The PDK used here is IHP SG13G2 with a modified .lib file: the timing, capacitance and power values were changed, while the .lef, .gds and wire RC files are unchanged. All results below are for the modified .lib, and differ from what the original PDK gives.

**src/rtl/rf_port_arbiter.sv**
```systemverilog
// Two-client front end for a 2R/1W register file: dedicated read ports per client,
// round-robin sharing of the write port, and an optional zeroing sweep after reset.
module rf_port_arbiter #(
  parameter logic CLEAR_ON_RESET = 1'b1
) (
  input  logic        clk,
  input  logic        rst,
  input  logic        c0_valid,
  input  logic        c0_we,
  input  logic [4:0]  c0_addr,
  input  logic [31:0] c0_wdata,
  input  logic        c1_valid,
  input  logic        c1_we,
  input  logic [4:0]  c1_addr,
  input  logic [31:0] c1_wdata,
  output logic        c0_ready,
  output logic        c1_ready,
  output logic        c0_rvalid,
  output logic        c1_rvalid,
  output logic [31:0] c0_rdata,
  output logic [31:0] c1_rdata,
  output logic [4:0]  rf_ra1,
  output logic [4:0]  rf_ra2,
  input  logic [31:0] rf_rd1,
  input  logic [31:0] rf_rd2,
  output logic [4:0]  rf_wa,
  output logic [31:0] rf_wd,
  output logic        rf_we,
  output logic        busy
);

  typedef enum logic {S_CLEAR = 1'b0, S_RUN = 1'b1} state_t;

  state_t      r_state;
  state_t      w_state_nxt;
  logic [4:0]  r_clr_cnt;
  logic        r_prio;
  logic        r_c0_rvalid;
  logic        r_c1_rvalid;
  logic [31:0] r_c0_rdata;
  logic [31:0] r_c1_rdata;

  logic w_run;
  logic w_c0_wr;
  logic w_c1_wr;
  logic w_conflict;
  logic w_c0_wacc;
  logic w_c1_wacc;
  logic w_c0_racc;
  logic w_c1_racc;
  logic w_c0_bypass;
  logic w_c1_bypass;

  assign w_run       = (r_state == S_RUN);
  assign w_c0_wr     = c0_valid & c0_we;
  assign w_c1_wr     = c1_valid & c1_we;
  assign w_conflict  = w_c0_wr & w_c1_wr;
  assign w_c0_wacc   = w_c0_wr & c0_ready;
  assign w_c1_wacc   = w_c1_wr & c1_ready;
  assign w_c0_racc   = c0_valid & ~c0_we & c0_ready;
  assign w_c1_racc   = c1_valid & ~c1_we & c1_ready;
  // A read racing the other client's write to the same address returns the new value.
  assign w_c0_bypass = w_c1_wacc & (c1_addr == c0_addr);
  assign w_c1_bypass = w_c0_wacc & (c0_addr == c1_addr);

  assign rf_ra1    = c0_addr;
  assign rf_ra2    = c1_addr;
  assign busy      = (r_state == S_CLEAR);
  assign c0_rvalid = r_c0_rvalid;
  assign c1_rvalid = r_c1_rvalid;
  assign c0_rdata  = r_c0_rdata;
  assign c1_rdata  = r_c1_rdata;

  // State register and sweep counter
  always_ff @(posedge clk) begin
    if (rst) begin
      r_state   <= CLEAR_ON_RESET ? S_CLEAR : S_RUN;
      r_clr_cnt <= 5'd0;
    end else begin
      r_state   <= w_state_nxt;
      r_clr_cnt <= (r_state == S_CLEAR) ? (r_clr_cnt + 5'd1) : 5'd0;
    end
  end

  // Next state and handshake readiness
  always_comb begin
    w_state_nxt = r_state;
    c0_ready    = 1'b0;
    c1_ready    = 1'b0;
    case (r_state)
      S_CLEAR: begin
        if (r_clr_cnt == 5'd31) begin
          w_state_nxt = S_RUN;
        end else begin
          w_state_nxt = S_CLEAR;
        end
      end
      S_RUN: begin
        w_state_nxt = S_RUN;
        if (w_conflict) begin
          c0_ready = ~r_prio;
          c1_ready = r_prio;
        end else begin
          c0_ready = 1'b1;
          c1_ready = 1'b1;
        end
      end
      default: begin
        w_state_nxt = S_CLEAR;
      end
    endcase
  end

  // Write port mux: sweep, accepted client write, or idle
  always_comb begin
    rf_we = 1'b0;
    rf_wa = 5'd0;
    rf_wd = 32'd0;
    if (r_state == S_CLEAR) begin
      rf_we = 1'b1;
      rf_wa = r_clr_cnt;
    end else if (w_c0_wacc) begin
      rf_we = 1'b1;
      rf_wa = c0_addr;
      rf_wd = c0_wdata;
    end else if (w_c1_wacc) begin
      rf_we = 1'b1;
      rf_wa = c1_addr;
      rf_wd = c1_wdata;
    end else begin
      rf_we = 1'b0;
    end
  end

  // Priority pointer and registered read responses
  always_ff @(posedge clk) begin
    if (rst) begin
      r_prio      <= 1'b0;
      r_c0_rvalid <= 1'b0;
      r_c1_rvalid <= 1'b0;
      r_c0_rdata  <= 32'd0;
      r_c1_rdata  <= 32'd0;
    end else begin
      // Loser of a write-write conflict gets priority next time.
      if (w_run && w_conflict) begin
        r_prio <= ~r_prio;
      end
      r_c0_rvalid <= w_c0_racc;
      r_c1_rvalid <= w_c1_racc;
      if (w_c0_racc) begin
        r_c0_rdata <= w_c0_bypass ? c1_wdata : rf_rd1;
      end
      if (w_c1_racc) begin
        r_c1_rdata <= w_c1_bypass ? c0_wdata : rf_rd2;
      end
    end
  end

endmodule

```
**config.mk**
```make
export PLATFORM = ihp-sg13g2
export DESIGN_NAME = rf_port_arbiter
export DESIGN_NICKNAME = d
export VERILOG_FILES = /design/src/rtl/rf_port_arbiter.sv
export SDC_FILE = /design/constraint.sdc
export NUM_CORES = 1
export LEC_CHECK = 0
export BUFFER_PORTS_ARGS = -buffer_cell sg13g2_buf_2
export CAP_MARGIN = 15
export CORE_MARGIN = 22
export CORE_UTILIZATION = 29
export CTS_BUF_LIST = sg13g2_buf_4 sg13g2_buf_8
export DETAILED_ROUTE_END_ITERATION = 8
export GPL_ROUTABILITY_DRIVEN = 0
export LIB_FILES = /design/modified/sg13g2_stdcell_typ_1p20V_25C.lib
export PLACE_DENSITY = 0.58
export SYNTH_ARGS = -nofsm -noshare
export SYNTH_HDL_FRONTEND = slang
export SYNTH_SLANG_ARGS = --single-unit
export TNS_END_PERCENT = 1
```
**constraint.sdc**
```tcl
create_clock -name clk -period 1.3 [get_ports clk]
set_input_delay 0.065 -clock clk [delete_from_list [all_inputs] [get_ports clk]]
set_output_delay 0.065 -clock clk [all_outputs]
set_load 0.005 [all_outputs]
```
**ihp-sg13g2_excerpts/config.mk**
```make
# Some lines of ihp-sg13g2/config.mk
# A value set with ?= is a default, which the design's own settings replace.
export DONT_USE_CELLS += \
sg13g2_lgcp_1 \
sg13g2_sighold \
sg13g2_slgcp_1 \
sg13g2_dfrbp_2
export CORE_MARGIN ?= 17.5
export PLACE_DENSITY ?= 0.65
export MIN_ROUTING_LAYER    ?= Metal2
export MAX_ROUTING_LAYER    ?= Metal5
```
**ihp-sg13g2_excerpts/tech.lef**
```lef
# Some lines of ihp-sg13g2/lef/sg13g2_tech.lef
LAYER Metal2
  TYPE ROUTING ;
  DIRECTION VERTICAL ;
  PITCH 0.48 ;
  WIDTH 0.20 ;
END Metal2
LAYER Metal3
  TYPE ROUTING ;
  DIRECTION HORIZONTAL ;
  PITCH 0.42 ;
  WIDTH 0.20 ;
END Metal3
LAYER Metal4
  TYPE ROUTING ;
  DIRECTION VERTICAL ;
  PITCH 0.48 ;
  WIDTH 0.20 ;
END Metal4
LAYER Metal5
  TYPE ROUTING ;
  DIRECTION HORIZONTAL ;
  PITCH 0.42 ;
  WIDTH 0.20 ;
END Metal5
# Some lines of ihp-sg13g2/lef/sg13g2_stdcell.lef
SITE CoreSite
  CLASS CORE ;
  SIZE 0.48 BY 3.78 ;
END CoreSite
```
**ihp-sg13g2_excerpts/setRC.tcl**
```tcl
# Some lines of ihp-sg13g2/setRC.tcl
# kohm/um and pF/um, for estimates until the routed wires are extracted.
set_layer_rc -layer Metal2 -resistance 2.53519E-03 -capacitance 1.69121E-04
set_layer_rc -layer Metal3 -resistance 1.54329E-03 -capacitance 1.82832E-04
set_layer_rc -layer Metal4 -resistance 6.31424E-04 -capacitance 1.66454E-04
set_layer_rc -layer Metal5 -resistance 6.84051E-04 -capacitance 8.57431E-05
set_wire_rc -signal -resistance 2.07259E-03 -capacitance 1.73072E-04
set_wire_rc -clock -resistance 2.48603E-03 -capacitance 1.44812E-04
```
**ihp-sg13g2_excerpts/modified/cells.lib**
```liberty
/* modified .lib (not the original values) */
/* Excerpt of the modified library that the flow read. Cells: for some kinds of gate, the type with
   the most total area after synthesis of the first run. It also covers part of the worst setup path
   after synthesis of the first run. Delay tables are given for some arcs of that path, cut to the
   rows and columns near its slews and loads. Of an arc's conditions, only those that set its delay
   on the path are kept. Further tables are examples, with their first few index points only. Other
   cells, attributes and tables are omitted. */
/* /design/modified/sg13g2_stdcell_typ_1p20V_25C.lib (modified) */
library (sg13g2_stdcell_typ_1p20V_25C) {
  delay_model : table_lookup;
  capacitive_load_unit (1,pf);
  leakage_power_unit : "1pW";
  time_unit : "1ns";
  voltage_unit : "1V";
  nom_voltage : 1.2;
  power_lut_template (POWER_7x7ds1) {
    variable_1 : input_transition_time;
    variable_2 : total_output_net_capacitance;
  }
  lu_table_template (TIMING_DELAY_7x7ds1) {
    variable_1 : input_net_transition;
    variable_2 : total_output_net_capacitance;
  }
  power_lut_template (passive_POWER_7x1ds1) {
    variable_1 : input_transition_time;
  }
  cell (sg13g2_a221oi_1) {
    area : 14.5152;
    cell_leakage_power : 99.4493;
    pin (Y) {
      direction : "output";
      function : "!((A1*A2)+(B1*B2)+C1)";
      timing () {
        related_pin : "A2";
        timing_sense : negative_unate;
        timing_type : combinational;
        when : "(A1 * !B1 * !B2 * !C1)";
        cell_fall (TIMING_DELAY_7x7ds1) {
          index_1 ("0.0186, 0.0966, 0.174");
          index_2 ("0.001, 0.0234");
          values ( \
            "0.0667951, 0.187931", \
            "0.106956, 0.23312", \
            "0.13561, 0.273551" \
          );
        }
      }
      internal_power () {
        related_pin : "C1";
        rise_power (POWER_7x7ds1) {
          index_1 ("0.0186, 0.0966, 0.174");
          index_2 ("0.001, 0.0234");
          values ( \
            "0.00352849, 0.00382433", \
            "0.00339283, 0.00359806", \
            "0.00352026, 0.00360275" \
          );
        }
      }
    }
    pin (A1) {
      direction : "input";
      capacitance : 0.00367852;
    }
    pin (A2) {
      direction : "input";
      capacitance : 0.00372306;
    }
    pin (B1) {
      direction : "input";
      capacitance : 0.00362642;
    }
    pin (B2) {
      direction : "input";
      capacitance : 0.00374553;
    }
    pin (C1) {
      direction : "input";
      capacitance : 0.00354132;
    }
  }
  cell (sg13g2_and4_1) {
    area : 14.5152;
    cell_leakage_power : 132.161;
    pin (X) {
      direction : "output";
      function : "(A*B*C*D)";
      timing () {
        related_pin : "A";
        timing_sense : positive_unate;
        timing_type : combinational;
        cell_rise (TIMING_DELAY_7x7ds1) {
          index_1 ("0.0186, 0.0966, 0.174");
          index_2 ("0.001, 0.0234");
          values ( \
            "0.0750968, 0.129789", \
            "0.0949476, 0.150093", \
            "0.11116, 0.166911" \
          );
        }
      }
    }
    pin (A) {
      direction : "input";
      capacitance : 0.00284372;
    }
    pin (B) {
      direction : "input";
      capacitance : 0.00299495;
    }
    pin (C) {
      direction : "input";
      capacitance : 0.00298943;
    }
    pin (D) {
      direction : "input";
      capacitance : 0.00299898;
    }
  }
  cell (sg13g2_buf_1) {
    area : 7.2576;
    cell_leakage_power : 92.6663;
    pin (X) {
      direction : "output";
      function : "A";
    }
    pin (A) {
      direction : "input";
      capacitance : 0.00310084;
    }
  }
  cell (sg13g2_buf_8) {
    area : 23.5872;
    pin (X) {
      direction : "output";
      function : "A";
      timing () {
        related_pin : "A";
        timing_sense : positive_unate;
        timing_type : combinational;
        cell_rise (TIMING_DELAY_7x7ds1) {
          index_1 ("0.0186, 0.0966, 0.174, 0.3294");
          index_2 ("0.001, 0.1872");
          values ( \
            "0.039668, 0.0913848", \
            "0.0665117, 0.119063", \
            "0.083976, 0.137922", \
            "0.109229, 0.166344" \
          );
        }
      }
    }
    pin (A) {
      direction : "input";
      capacitance : 0.0117351;
    }
  }
  cell (sg13g2_dfrbpq_1) {
    area : 48.9888;
    cell_leakage_power : 505.411;
    pin (Q) {
      direction : "output";
      function : "IQ";
      timing () {
        related_pin : "CLK";
        timing_sense : non_unate;
        timing_type : rising_edge;
        cell_rise (TIMING_DELAY_7x7ds1) {
          index_1 ("0.0186, 0.0966");
          index_2 ("0.001, 0.0234, 0.039");
          values ( \
            "0.15006, 0.212694, 0.254277", \
            "0.186128, 0.249314, 0.291009" \
          );
        }
      }
    }
    pin (CLK) {
      direction : "input";
      capacitance : 0.00307434;
      internal_power () {
        rise_power (passive_POWER_7x1ds1) {
          index_1 ("0.0186, 0.0966, 0.174");
          values ( \
            "0.0104945, 0.0101275, 0.0101526" \
          );
        }
      }
    }
    pin (D) {
      direction : "input";
      capacitance : 0.00157578;
    }
    pin (RESET_B) {
      direction : "input";
      capacitance : 0.00564619;
    }
    ff (IQ,IQN) {
      clear : "RESET_B'";
      clocked_on : "CLK";
      next_state : "D";
    }
  }
  cell (sg13g2_inv_1) {
    area : 5.4432;
    cell_leakage_power : 55.4428;
    pin (Y) {
      direction : "output";
      function : "!(A)";
      timing () {
        related_pin : "A";
        timing_sense : negative_unate;
        timing_type : combinational;
        cell_rise (TIMING_DELAY_7x7ds1) {
          index_1 ("0.0186, 0.0966");
          index_2 ("0.001, 0.0234, 0.039");
          values ( \
            "0.01748, 0.0721624, 0.108916", \
            "0.0338584, 0.108272, 0.146491" \
          );
        }
      }
      internal_power () {
        related_pin : "A";
        rise_power (POWER_7x7ds1) {
          index_1 ("0.0186, 0.0966");
          index_2 ("0.001, 0.0234");
          values ( \
            "0.0015791, 0.00203063", \
            "0.00157864, 0.00177928" \
          );
        }
      }
    }
    pin (A) {
      direction : "input";
      capacitance : 0.0026954;
    }
  }
  cell (sg13g2_nand2_1) {
    area : 7.2576;
    cell_leakage_power : 79.6207;
    pin (Y) {
      direction : "output";
      function : "!(A*B)";
    }
    pin (A) {
      direction : "input";
      capacitance : 0.00357855;
    }
    pin (B) {
      direction : "input";
      capacitance : 0.00369287;
    }
  }
  cell (sg13g2_nand3b_1) {
    area : 12.7008;
    pin (Y) {
      direction : "output";
      function : "!(!A_N*B*C)";
      timing () {
        related_pin : "C";
        timing_sense : negative_unate;
        timing_type : combinational;
        cell_fall (TIMING_DELAY_7x7ds1) {
          index_1 ("0.0186, 0.0966");
          index_2 ("0.001, 0.0234, 0.039");
          values ( \
            "0.0457784, 0.149196, 0.22004", \
            "0.0647685, 0.172483, 0.243706" \
          );
        }
      }
    }
    pin (A_N) {
      direction : "input";
      capacitance : 0.00275597;
    }
    pin (B) {
      direction : "input";
      capacitance : 0.00368663;
    }
    pin (C) {
      direction : "input";
      capacitance : 0.0037074;
    }
  }
  cell (sg13g2_nor3_1) {
    area : 9.072;
    cell_leakage_power : 46.5912;
    pin (Y) {
      direction : "output";
      function : "!(A+B+C)";
    }
    pin (A) {
      direction : "input";
      capacitance : 0.00346263;
    }
    pin (B) {
      direction : "input";
      capacitance : 0.0034756;
    }
    pin (C) {
      direction : "input";
      capacitance : 0.00333357;
    }
  }
  cell (sg13g2_nor4_2) {
    area : 21.7728;
    pin (Y) {
      direction : "output";
      function : "!(A+B+C+D)";
      timing () {
        related_pin : "B";
        timing_sense : negative_unate;
        timing_type : combinational;
        cell_rise (TIMING_DELAY_7x7ds1) {
          index_1 ("0.0966, 0.174");
          index_2 ("0.001, 0.0468");
          values ( \
            "0.0882872, 0.273298", \
            "0.0993503, 0.287525" \
          );
        }
      }
    }
    pin (A) {
      direction : "input";
      capacitance : 0.00662271;
    }
    pin (B) {
      direction : "input";
      capacitance : 0.00657473;
    }
    pin (C) {
      direction : "input";
      capacitance : 0.00652287;
    }
    pin (D) {
      direction : "input";
      capacitance : 0.00636407;
    }
  }
  cell (sg13g2_o21ai_1) {
    area : 9.072;
    cell_leakage_power : 67.1192;
    pin (Y) {
      direction : "output";
      function : "!((A1+A2)*B1)";
      timing () {
        related_pin : "A1";
        timing_sense : negative_unate;
        timing_type : combinational;
        cell_rise (TIMING_DELAY_7x7ds1) {
          index_1 ("0.0186, 0.0966, 0.174");
          index_2 ("0.001, 0.0234");
          values ( \
            "0.0568153, 0.190083", \
            "0.0810461, 0.217627", \
            "0.0968014, 0.2412" \
          );
        }
      }
    }
    pin (A1) {
      direction : "input";
      capacitance : 0.00468645;
    }
    pin (A2) {
      direction : "input";
      capacitance : 0.00464343;
    }
    pin (B1) {
      direction : "input";
      capacitance : 0.00446139;
    }
  }
  cell (sg13g2_or3_1) {
    area : 12.7008;
    cell_leakage_power : 68.2769;
    pin (X) {
      direction : "output";
      function : "(A+B+C)";
      timing () {
        related_pin : "A";
        timing_sense : positive_unate;
        timing_type : combinational;
        cell_rise (TIMING_DELAY_7x7ds1) {
          index_1 ("0.0186, 0.0966, 0.174");
          index_2 ("0.001, 0.0234");
          values ( \
            "0.0697209, 0.142773", \
            "0.113877, 0.187355", \
            "0.143898, 0.218555" \
          );
        }
      }
    }
    pin (A) {
      direction : "input";
      capacitance : 0.00293148;
    }
    pin (B) {
      direction : "input";
      capacitance : 0.00285622;
    }
    pin (C) {
      direction : "input";
      capacitance : 0.00271548;
    }
  }
  cell (sg13g2_tiehi) {
    area : 7.2576;
    cell_leakage_power : 37.743;
    pin (L_HI) {
      direction : "output";
      function : "1";
    }
  }
  cell (sg13g2_xnor2_1) {
    area : 14.5152;
    cell_leakage_power : 208.401;
    pin (Y) {
      direction : "output";
      function : "!(A^B)";
      timing () {
        related_pin : "A";
        timing_sense : non_unate;
        timing_type : combinational;
        cell_rise (TIMING_DELAY_7x7ds1) {
          index_1 ("0.0186, 0.0966, 0.174");
          index_2 ("0.001, 0.0234, 0.039");
          values ( \
            "0.0353575, 0.12117, 0.179626", \
            "0.0532596, 0.142079, 0.200771", \
            "0.0643807, 0.160139, 0.219338" \
          );
        }
      }
    }
    pin (A) {
      direction : "input";
      capacitance : 0.00539692;
    }
    pin (B) {
      direction : "input";
      capacitance : 0.00488478;
    }
  }
}
```
(results with the modified .lib)
## After elaboration in Yosys (flattened, before gate mapping)

Cells that the tools add are included.

- Word-level logic and storage cells: 45
- Bits in registers: 73

- Equality and inequality tests: 3
- Bitwise operators: 15
- Mux-type cells: 17
- Reduce and logical (&&, ||, !) cells: 2
- $add $sub $neg: 1

Operators by type and width:

| cell | count |
|---|---|
| $mux 32 | 5 |
| $mux 5 | 3 |
| $and 1x1->1 | 11 |
| $eq 5x5->1 | 2 |
| $mux 1 | 8 |
| $add 5x1->5 const B | 1 |
| $eq 5x5->1 const B | 1 |
| $not 1->1 | 4 |
| $pmux 1 s2 | 1 |
| $reduce_or 2->1 | 1 |
| $logic_and 1x1->1 | 1 |

## Logic depth before layout (Yosys ltp)

Gate-level depths: netlist of the first run.

- Word-level depth: 8
- Gate-level depth with buffers: 8

## Least setup slack after synthesis of the first run

No wires, ideal clock.

- Path type: reg2reg
- Start: reg r_state
- End: reg r_c1_rdata[0] (netlist: c1_rdata[0])
- Data required time: 1.170 ns
- Data arrival time: 0.806 ns
- Setup time: 0.130 ns
- Buffers on the path: 2
- Cell stages (with the launch flop): 6
- Setup slack: 0.363 ns
- Period minus slack after synthesis: 0.937 ns
- Cell sequence: dfrbpq_1 -> buf_8 -> nand3b_1 -> nor4_2 -> buf_8 -> a221oi_1

- Longest elaborated chain between the ends: 4
- Elaborated cells on any way between the ends: 6

RTL lines:

| what | line | text |
|---|---|---|
| start: declaration | 34 | `state_t r_state;` |
| start signal: assignment | 77 | `r_state <= CLEAR_ON_RESET ? S_CLEAR : S_RUN;` |
| start signal: assignment | 80 | `r_state <= w_state_nxt;` |
| $mux 1 | 90 | `case (r_state)` |
| $and 1x1->1 | 58 | `assign w_c0_wacc = w_c0_wr & c0_ready;` |
| $and 1x1->1 | 64 | `assign w_c1_bypass = w_c0_wacc & (c0_addr == c1_addr);` |
| $mux 32 | 154 | `r_c1_rdata <= w_c1_bypass ? c0_wdata : rf_rd2;` |
| end signal: assignment | 154 |  |
| end: declaration | 41 | `logic [31:0] r_c1_rdata;` |

Parallel ways exist; a longest one is shown, timed or not.
A chain may end at the register's enable or synchronous reset.

## Worst setup path in the final report of the first run

- Start: reg r_state
- End: out rf_wd[8]

- Longest elaborated chain between the ends: 5
- Elaborated cells on any way between the ends: 7

RTL lines:

| what | line | text |
|---|---|---|
| $mux 1 | 90 |  |
| $and 1x1->1 | 59 | `assign w_c1_wacc = w_c1_wr & c1_ready;` |
| $mux 32 | 126 | `end else if (w_c1_wacc) begin` |
| $mux 32 | 122 | `end else if (w_c0_wacc) begin` |
| $mux 32 (*) | 119 | `if (r_state == S_CLEAR) begin` |
| end: declaration | 27 | `output logic [31:0] rf_wd,` |

Every way passes the cells marked *; elsewhere a longest branch is shown, timed or not.

## Cells and area after synthesis of the first run, for the excerpt's cell types

Instances and area:

| cell | count | area of all instances (um^2) |
|---|---|---|
| dfrbpq_1 | 73 | 3576.2 |
| a221oi_1 | 64 | 929.0 |
| inv_1 | 170 | 925.3 |
| o21ai_1 | 71 | 644.1 |
| buf_1 | 29 | 210.5 |
| buf_8 | 7 | 165.1 |
| xnor2_1 | 10 | 145.2 |
| nor3_1 | 5 | 45.4 |
| nand2_1 | 5 | 36.3 |
| and4_1 | 2 | 29.0 |
| nand3b_1 | 2 | 25.4 |
| nor4_2 | 1 | 21.8 |
| or3_1 | 1 | 12.7 |
| tiehi | 1 | 7.3 |
| other types (13) | 72 | 764.3 |
| all cells | 513 | 7537.4 |

## Cell delays on the worst setup path before layout of the first run

No wires, ideal clock.

- Path type: reg2reg
- Clock arrival at the launching flip-flop: 0.0000 ns

Arcs:

| cell | arc | transitions | slew at the input (ns) | output load (pF) | cell delay (ns) | output arrival (ns) |
|---|---|---|---|---|---|---|
| dfrbpq_1 | CLK to Q | rise to rise | 0.0000 | 0.0119 | 0.1720 | 0.1720 |
| buf_8 | A to X | rise to rise | 0.0568 | 0.0354 | 0.0624 | 0.2344 |
| nand3b_1 | C to Y | rise to fall | 0.0232 | 0.0167 | 0.1195 | 0.3539 |
| nor4_2 | B to Y | fall to rise | 0.1226 | 0.0434 | 0.2641 | 0.6180 |
| buf_8 | A to X | rise to rise | 0.2791 | 0.0378 | 0.1122 | 0.7301 |
| a221oi_1 | A2 to Y | rise to fall | 0.0309 | 0.0016 | 0.0763 | 0.8064 |

- Data arrival time: 0.8064 ns
- Data required time: 1.1696 ns
- Setup slack: 0.3631 ns

(results with the modified .lib)
==> impl_metrics.csv, run 1 <==
group,metric,value,unit
layout,area_growth,44.4,%
routing,post_drt_wl_per_cell,28.7,um
run,max_cap_violations,0,
setup_path,cp_max_fo,8,
setup_path,critPathKind,"reg -> out",
setup_path,r2r_end,"c1_rdata[5]",
grt,grt_max_degree,17,
min_path,holdCritStartpoint,"rf_rd1[8]",
outcome,status,"finished with violations",
synthesis,syn_inst,513,
layout,fin_area,10900,sq um
cts,cts_max_level,4,
timing,setup_viol,0,
grt,grt-ovfl-total,0,
floorplanning,chipHeight,205,um
power,power,4540,uW
cts,clk_latency,0.18,ns
timing,fin_crit_sh,87.5,%
routing,drc,0,
setup_path,rrSetupSlack,0.17,ns
synthesis,netlist_area,7540,sq um
cts,post-cts-setup-buffer-count,0,
grt,grt_pass1_wl,36500,um
timing,max_slew_margin,92.9,%
place,io_buffer_count,260,
min_path,holdCritPathClass,"in -> reg",
floorplanning,num_rows,42,
synthesis,yosysWarnings,1,
setup_path,reg2reg_from,"r_state",
routing,vias_per_cell,5.03,
grt,grt_usage,8.00,%
floorplanning,die_area,42100,sq um
floorplanning,num_io_pins,261,
synthesis,ys_seq_area_share,47.4,%
cts,cts_tree,"done",
outcome,violations,"max-fanout violations",
routing,via_count,4438,
cts,cts_root_buffer,"buf_8",
min_path,hold_depth,3,
cts,cts_buffer_depth,2,
routing,ant_nets,0,
place,post-dp-hpwl,21600,um
layout,nets,1022,
power,leakage,0.650,uW
layout,drive_gt1_share,34.0,%
power,power.density,417,nW/um^2
cts,clkTransAtPathRegs,0.02,ns
floorplanning,fp.coreArea,25500,sq um
synthesis,avgSynthCellArea,14.7,sq um
grt,grt_antenna_before_repair,0,
layout,diodes,0,
cts,clkSinkCount,73,
timing,timing.fmax,879,MHz
timing,finalHoldViolations,0,
floorplanning,taps,0,
min_path,holdPathEnd,"c0_rdata[8]",
routing,initialDrtViolationCount,160,
synthesis,ys_ff_latch,73,
grt,grt_pass1_vias,4808,
setup_path,critPathRequiredTime,1.24,ns
timing,fin_skew,0.00330,ns
setup_path,end_kind,"primary output",
setup_path,critPathLaunchType,"flip-flop",
floorplanning,start_util,29.5,%
setup_path,critical_path_arrival,1.07,ns
layout,fillerInstances,1678,
timing,drv_slew,0,
timing,worst_pin_slew,0.178,ns
cts,cts_buffers,17,
place,place_area,10400,sq um
timing,final.setup.tns,0,ns
timing,rsz0062_at_grt,"false",
timing,drv_fanout,1,
routing,drtPass1Iterations,4,
floorplanning,die_x,205,um
layout,post-route-util,42.6,%
power,ir_drop,6960,uV
synthesis,yosysUniqueCellTypes,27,
setup_path,reg2reg_depth,6,
routing,routed_wl,25300,um
timing,fin_crit,1.14,ns
-- per-stage QoR --
step                      cells  hold slack (ns)  worst slack, ns
final                       883           0.0546            0.163
after global routing        883           0.0342           0.0564
after CTS                   883           0.0358           0.0679
after detailed placement    858            0.186            0.182
after global placement      858            0.188            0.208
after floorplan             585            0.168            0.363
-- sequential cells by signal (all words and copies together), names as in the netlist --
register,cells
c1_rvalid,1
r_prio,1
c0_rvalid,1
r_clr_cnt,5
c1_rdata,32
c0_rdata,32
r_state,1
-- logic make-up (layout without fill, tap and decap cells) --
kind of cell              count (synthesis)  count (layout)  share of synthesized area [%]
and+or+nand+nor                          35              35                           4.79
DFF                                      73              73                           47.4
AOI/OAI and AO/OA                       175             175                           26.7
buffers and inverters                   219             517                           19.0
other                                     1              73                         0.0963
xor gates and xnor gates                 10              10                           1.93
-- report_power, final --
group	total, uW	switching [uW]	internal [uW]
combinational	303	194	109
sequential	2910	4.95	2900
clock	1330	714	617
-- layout make-up --
class                   count  area, sq um  share of cell area, %
flip-flops and latches     73         3580                   32.8
inverters                 170          925                   8.50
multi-input cells         220         2520                   23.2
repair buffers            323         2890                   26.6
tie cells                  73          530                   4.87
clock buffers              17          401                   3.68
clock inverters             7         38.1                  0.350
-- placed cells by master, fill, tap and decap left out, drive strengths merged --
| cell type | count |
|---|---|
| nor2b | 2 |
| dfrbpq | 73 |
| nand3 | 3 |
| buf | 339 |
| nor3 | 7 |
| xnor2 | 10 |
| o21ai | 71 |
| nand4 | 1 |
| dlygate4sd3 | 1 |
| and4 | 2 |
| a221oi | 64 |
| a21oi | 3 |
| or3 | 1 |
| nor2 | 5 |
| nand2 | 5 |
| tiehi | 73 |
| inv | 177 |
| nor4 | 1 |
| a22oi | 37 |
| nand3b | 2 |
| and2 | 3 |
| and3 | 3 |
-- per-layer routing --
| metal | routed length (um) | GRT usage [%] | part of all wire (%) |
|---|---|---|---|
| Metal4 | 249 | 0 | 0.98 |
| Metal5 | 0 | 0 | 0 |
| Metal2 | 12400 | 17.9 | 49 |
| Metal3 | 12700 | 14.4 | 50 |
-- how the worst max path moves through the flow --
stage / slack, ns / endpoint / start
5_1_grt: 0.06 / rf_wd[8] / r_state
3_5_place_dp: 0.18 / c1_rdata[5] / r_state
2_1_floorplan: 0.36 / c1_rdata[0] / r_state
3_3_place_gp: 0.21 / c1_rdata[5] / r_state
4_1_cts: 0.07 / rf_wd[8] / r_state
6_report: 0.16 / rf_wd[8] / r_state
-- cell usage after synthesis (all sizes together) --
library cell,number,area [sq um]
inv,170,925
dfrbpq,73,3580
o21ai,71,644
a221oi,64,929
buf,49,510
a22oi,37,401
xnor2,10,145
nor3,7,78.0
nand2,5,36.3
nor2,5,36.3
a21oi,3,38.1
and2,3,27.2
and3,3,38.1
nand3,3,27.2
and4,2,29.0
nand3b,2,25.4
nor2b,2,18.1
nand4,1,10.9
nor4,1,21.8
or3,1,12.7
tiehi,1,7.26
-- what timing repair did --
action,in CTS,in global routing
hold endpoints to repair,1,0
endpoints found under the setup margin,0,9
gates resized for setup,0,2
hold buffers,1,0
-- worst max-delay path: stages, from the launching register on --
cell and delay, ns:
dfrbpq_1 0.24, and3_1 0.11, and2_1 0.15, buf_4 0.12
buf_2 0.10, a22oi_1 0.09, inv_1 0.04, buf_2 0.06
Power figures use the tool's default switching activity.
==> inputs of run 2 (changes only) <==
- HOLD_SLACK_MARGIN: default -> 0.08
- SLEW_MARGIN: default -> 20
(results with the modified .lib)
==> run 2 against run 1 <==
Effect of this change: the run still ends with max-fanout violations unresolved; sequential cell count unchanged; critical path depth decreased by 1; total power increased by 3.2%; count of clock-buffer cells in the layout unchanged; hold slack improved by 0.034 ns; combinational power increased by 49%; die area unchanged; core utilization increased by 8.1 points; maximum frequency decreased by 7.4%; setup slack got worse by 0.091 ns; clock skew about the same; critical path type is now reg -> reg; highest routed layer unchanged.
==> impl_metrics.csv, run 2 (synthesized netlist as in run 1, its figures left out) <==
group,metric,value,unit
floorplanning,die_x,205,um
outcome,violations,"max-fanout violations",
timing,setup_viol,0,
floorplanning,fp.coreArea,25500,sq um
outcome,status,"finished with violations",
routing,drtPass1Iterations,4,
layout,nets,1148,
cts,clkSinkCount,73,
floorplanning,start_util,29.5,%
timing,finalHoldViolations,0,
routing,ant_nets,0,
routing,dr_wl_metal4,788,um
timing,fin_crit_sh,94.5,%
setup_path,critPathRequiredTime,1.36,ns
grt,grt_max_degree,17,
setup_path,critical_path_arrival,1.29,ns
setup_path,slowest_delay,0.30,ns
cts,cts_tree,"done",
timing,max_slew_margin,92.8,%
grt,grt_usage,8.90,%
power,power.density,362,nW/um^2
routing,vias_per_cell,5.03,
setup_path,cpMaxStageDelayCell,"dlygate4sd3_1",
layout,fillerInstances,1518,
cts,cts_root_buffer,"buf_8",
run,max_cap_violations,0,
floorplanning,chipHeight,205,um
floorplanning,taps,0,
layout,final_cell_mix,"buf_2 (273), inv_1 (176), dlygate4sd3_1 (125)",
layout,layout_commonest_cell,"buf_2",
timing,fin_crit,1.23,ns
power,ir_drop,4750,uV
layout,area_growth,71.7,%
timing,rsz0062_at_grt,"false",
grt,grt_antenna_before_repair,0,
cts,clkTransAtPathRegs,0.02,ns
timing,drv_slew,0,
timing,final.setup.tns,0,ns
grt,grt_pass1_wl,40900,um
layout,drive_gt1_share,30.2,%
layout,diodes,0,
routing,drc,0,
setup_path,cp_max_fo,8,
floorplanning,num_io_pins,261,
layout,post-route-util,50.7,%
floorplanning,die_area,42100,sq um
setup_path,critPathKind,"reg -> reg",
routing,initialDrtViolationCount,283,
routing,via_count,5075,
cts,cts_buffer_depth,2,
floorplanning,num_rows,42,
timing,worst_slack,0.0719,ns
cts,cts_max_level,4,
cts,cts_buffers,17,
grt,grt_pass1_vias,5382,
setup_path,end_kind,"flip-flop",
timing,timing.fmax,814,MHz
timing,fin_skew,0.00358,ns
routing,wl_metal2,14200,um
setup_path,crit_chain,"and3_2, and4_1, a21oi_2, buf_4, a221oi_1, dlygate4sd3_1",
place,pre_cts_ws,0.182,ns
routing,top_layer_used,"Metal4",
routing,wl_metal3,13200,um
routing,routed_wl,28300,um
cts,clk_latency,0.18,ns
timing,drv_fanout,1,
setup_path,critPathLaunchType,"flip-flop",
timing,fin_hold_ws,0.0889,ns
power,leakage,0.607,uW
timing,worst_pin_slew,0.180,ns
place,post-dp-hpwl,21600,um
routing,post_drt_wl_per_cell,28.0,um
grt,grt-ovfl-total,0,
min_path,holdCritPathClass,"in -> reg",
place,io_buffer_count,260,
[run 2: power by group]
part	switching, uW	internal (uW)
Sequential	4.95	2900
Clock	713	617
Combinational	235	215
Total	954	3740
[run 2: critical path: cells and delay by family, from the launching register on]
| kind | cells | cell delay [ns] |
|---|---|---|
| flip-flops | 1 | 0.20 |
| AND/OR/NAND/NOR | 2 | 0.22 |
| buffers and inverters | 2 | 0.40 |
| AO/OA/AOI/OAI | 2 | 0.30 |
[run 2: metal layers]
metal | up-vias | track usage (%)
Metal1 | 2678 | -
Metal3 | 108 | 15.1
Metal2 | 2289 | 20.7
Metal4 | 0 | 0.474
Metal5 | - | 0
[run 2: layout make-up]
cell class	instances	area [sq um]	area share, %
flip-flops and latches	73	3580	27.6
repair buffers	449	4950	38.2
clock buffers	17	401	3.10
clock inverters	7	38.1	0.294
inverters	170	927	7.16
tie cells	73	530	4.09
multi-input cells	220	2520	19.5
[run 2: stage by stage]
stage	instances	area, sq um	power, uW
floorplan	585	8060	3050
global placement	858	10400	3230
detailed placement	858	10400	3230
CTS	1007	12900	4710
global route	1009	12900	4860
finish	1009	12900	4690
[run 2: final timing paths]
check / from / endpoint / slack [ns] / cells past startpoint
min: c0_wdata[22] / c1_rdata[22] / 0.09 / 3
max: r_state / c0_rdata[13] / 0.07 / 6
min reg2reg: r_clr_cnt[4] / r_clr_cnt[4] / 0.30 / 2
max reg2reg: r_state / c0_rdata[13] / 0.07 / 6
[run 2: what timing repair did]
action / CTS / global route
setup endpoints to repair: 0 / 30
resized for setup: 0 / 9
hold buffers: 125 / 1
endpoints found under the hold margin: 66 / 1
setup buffers: 0 / 1
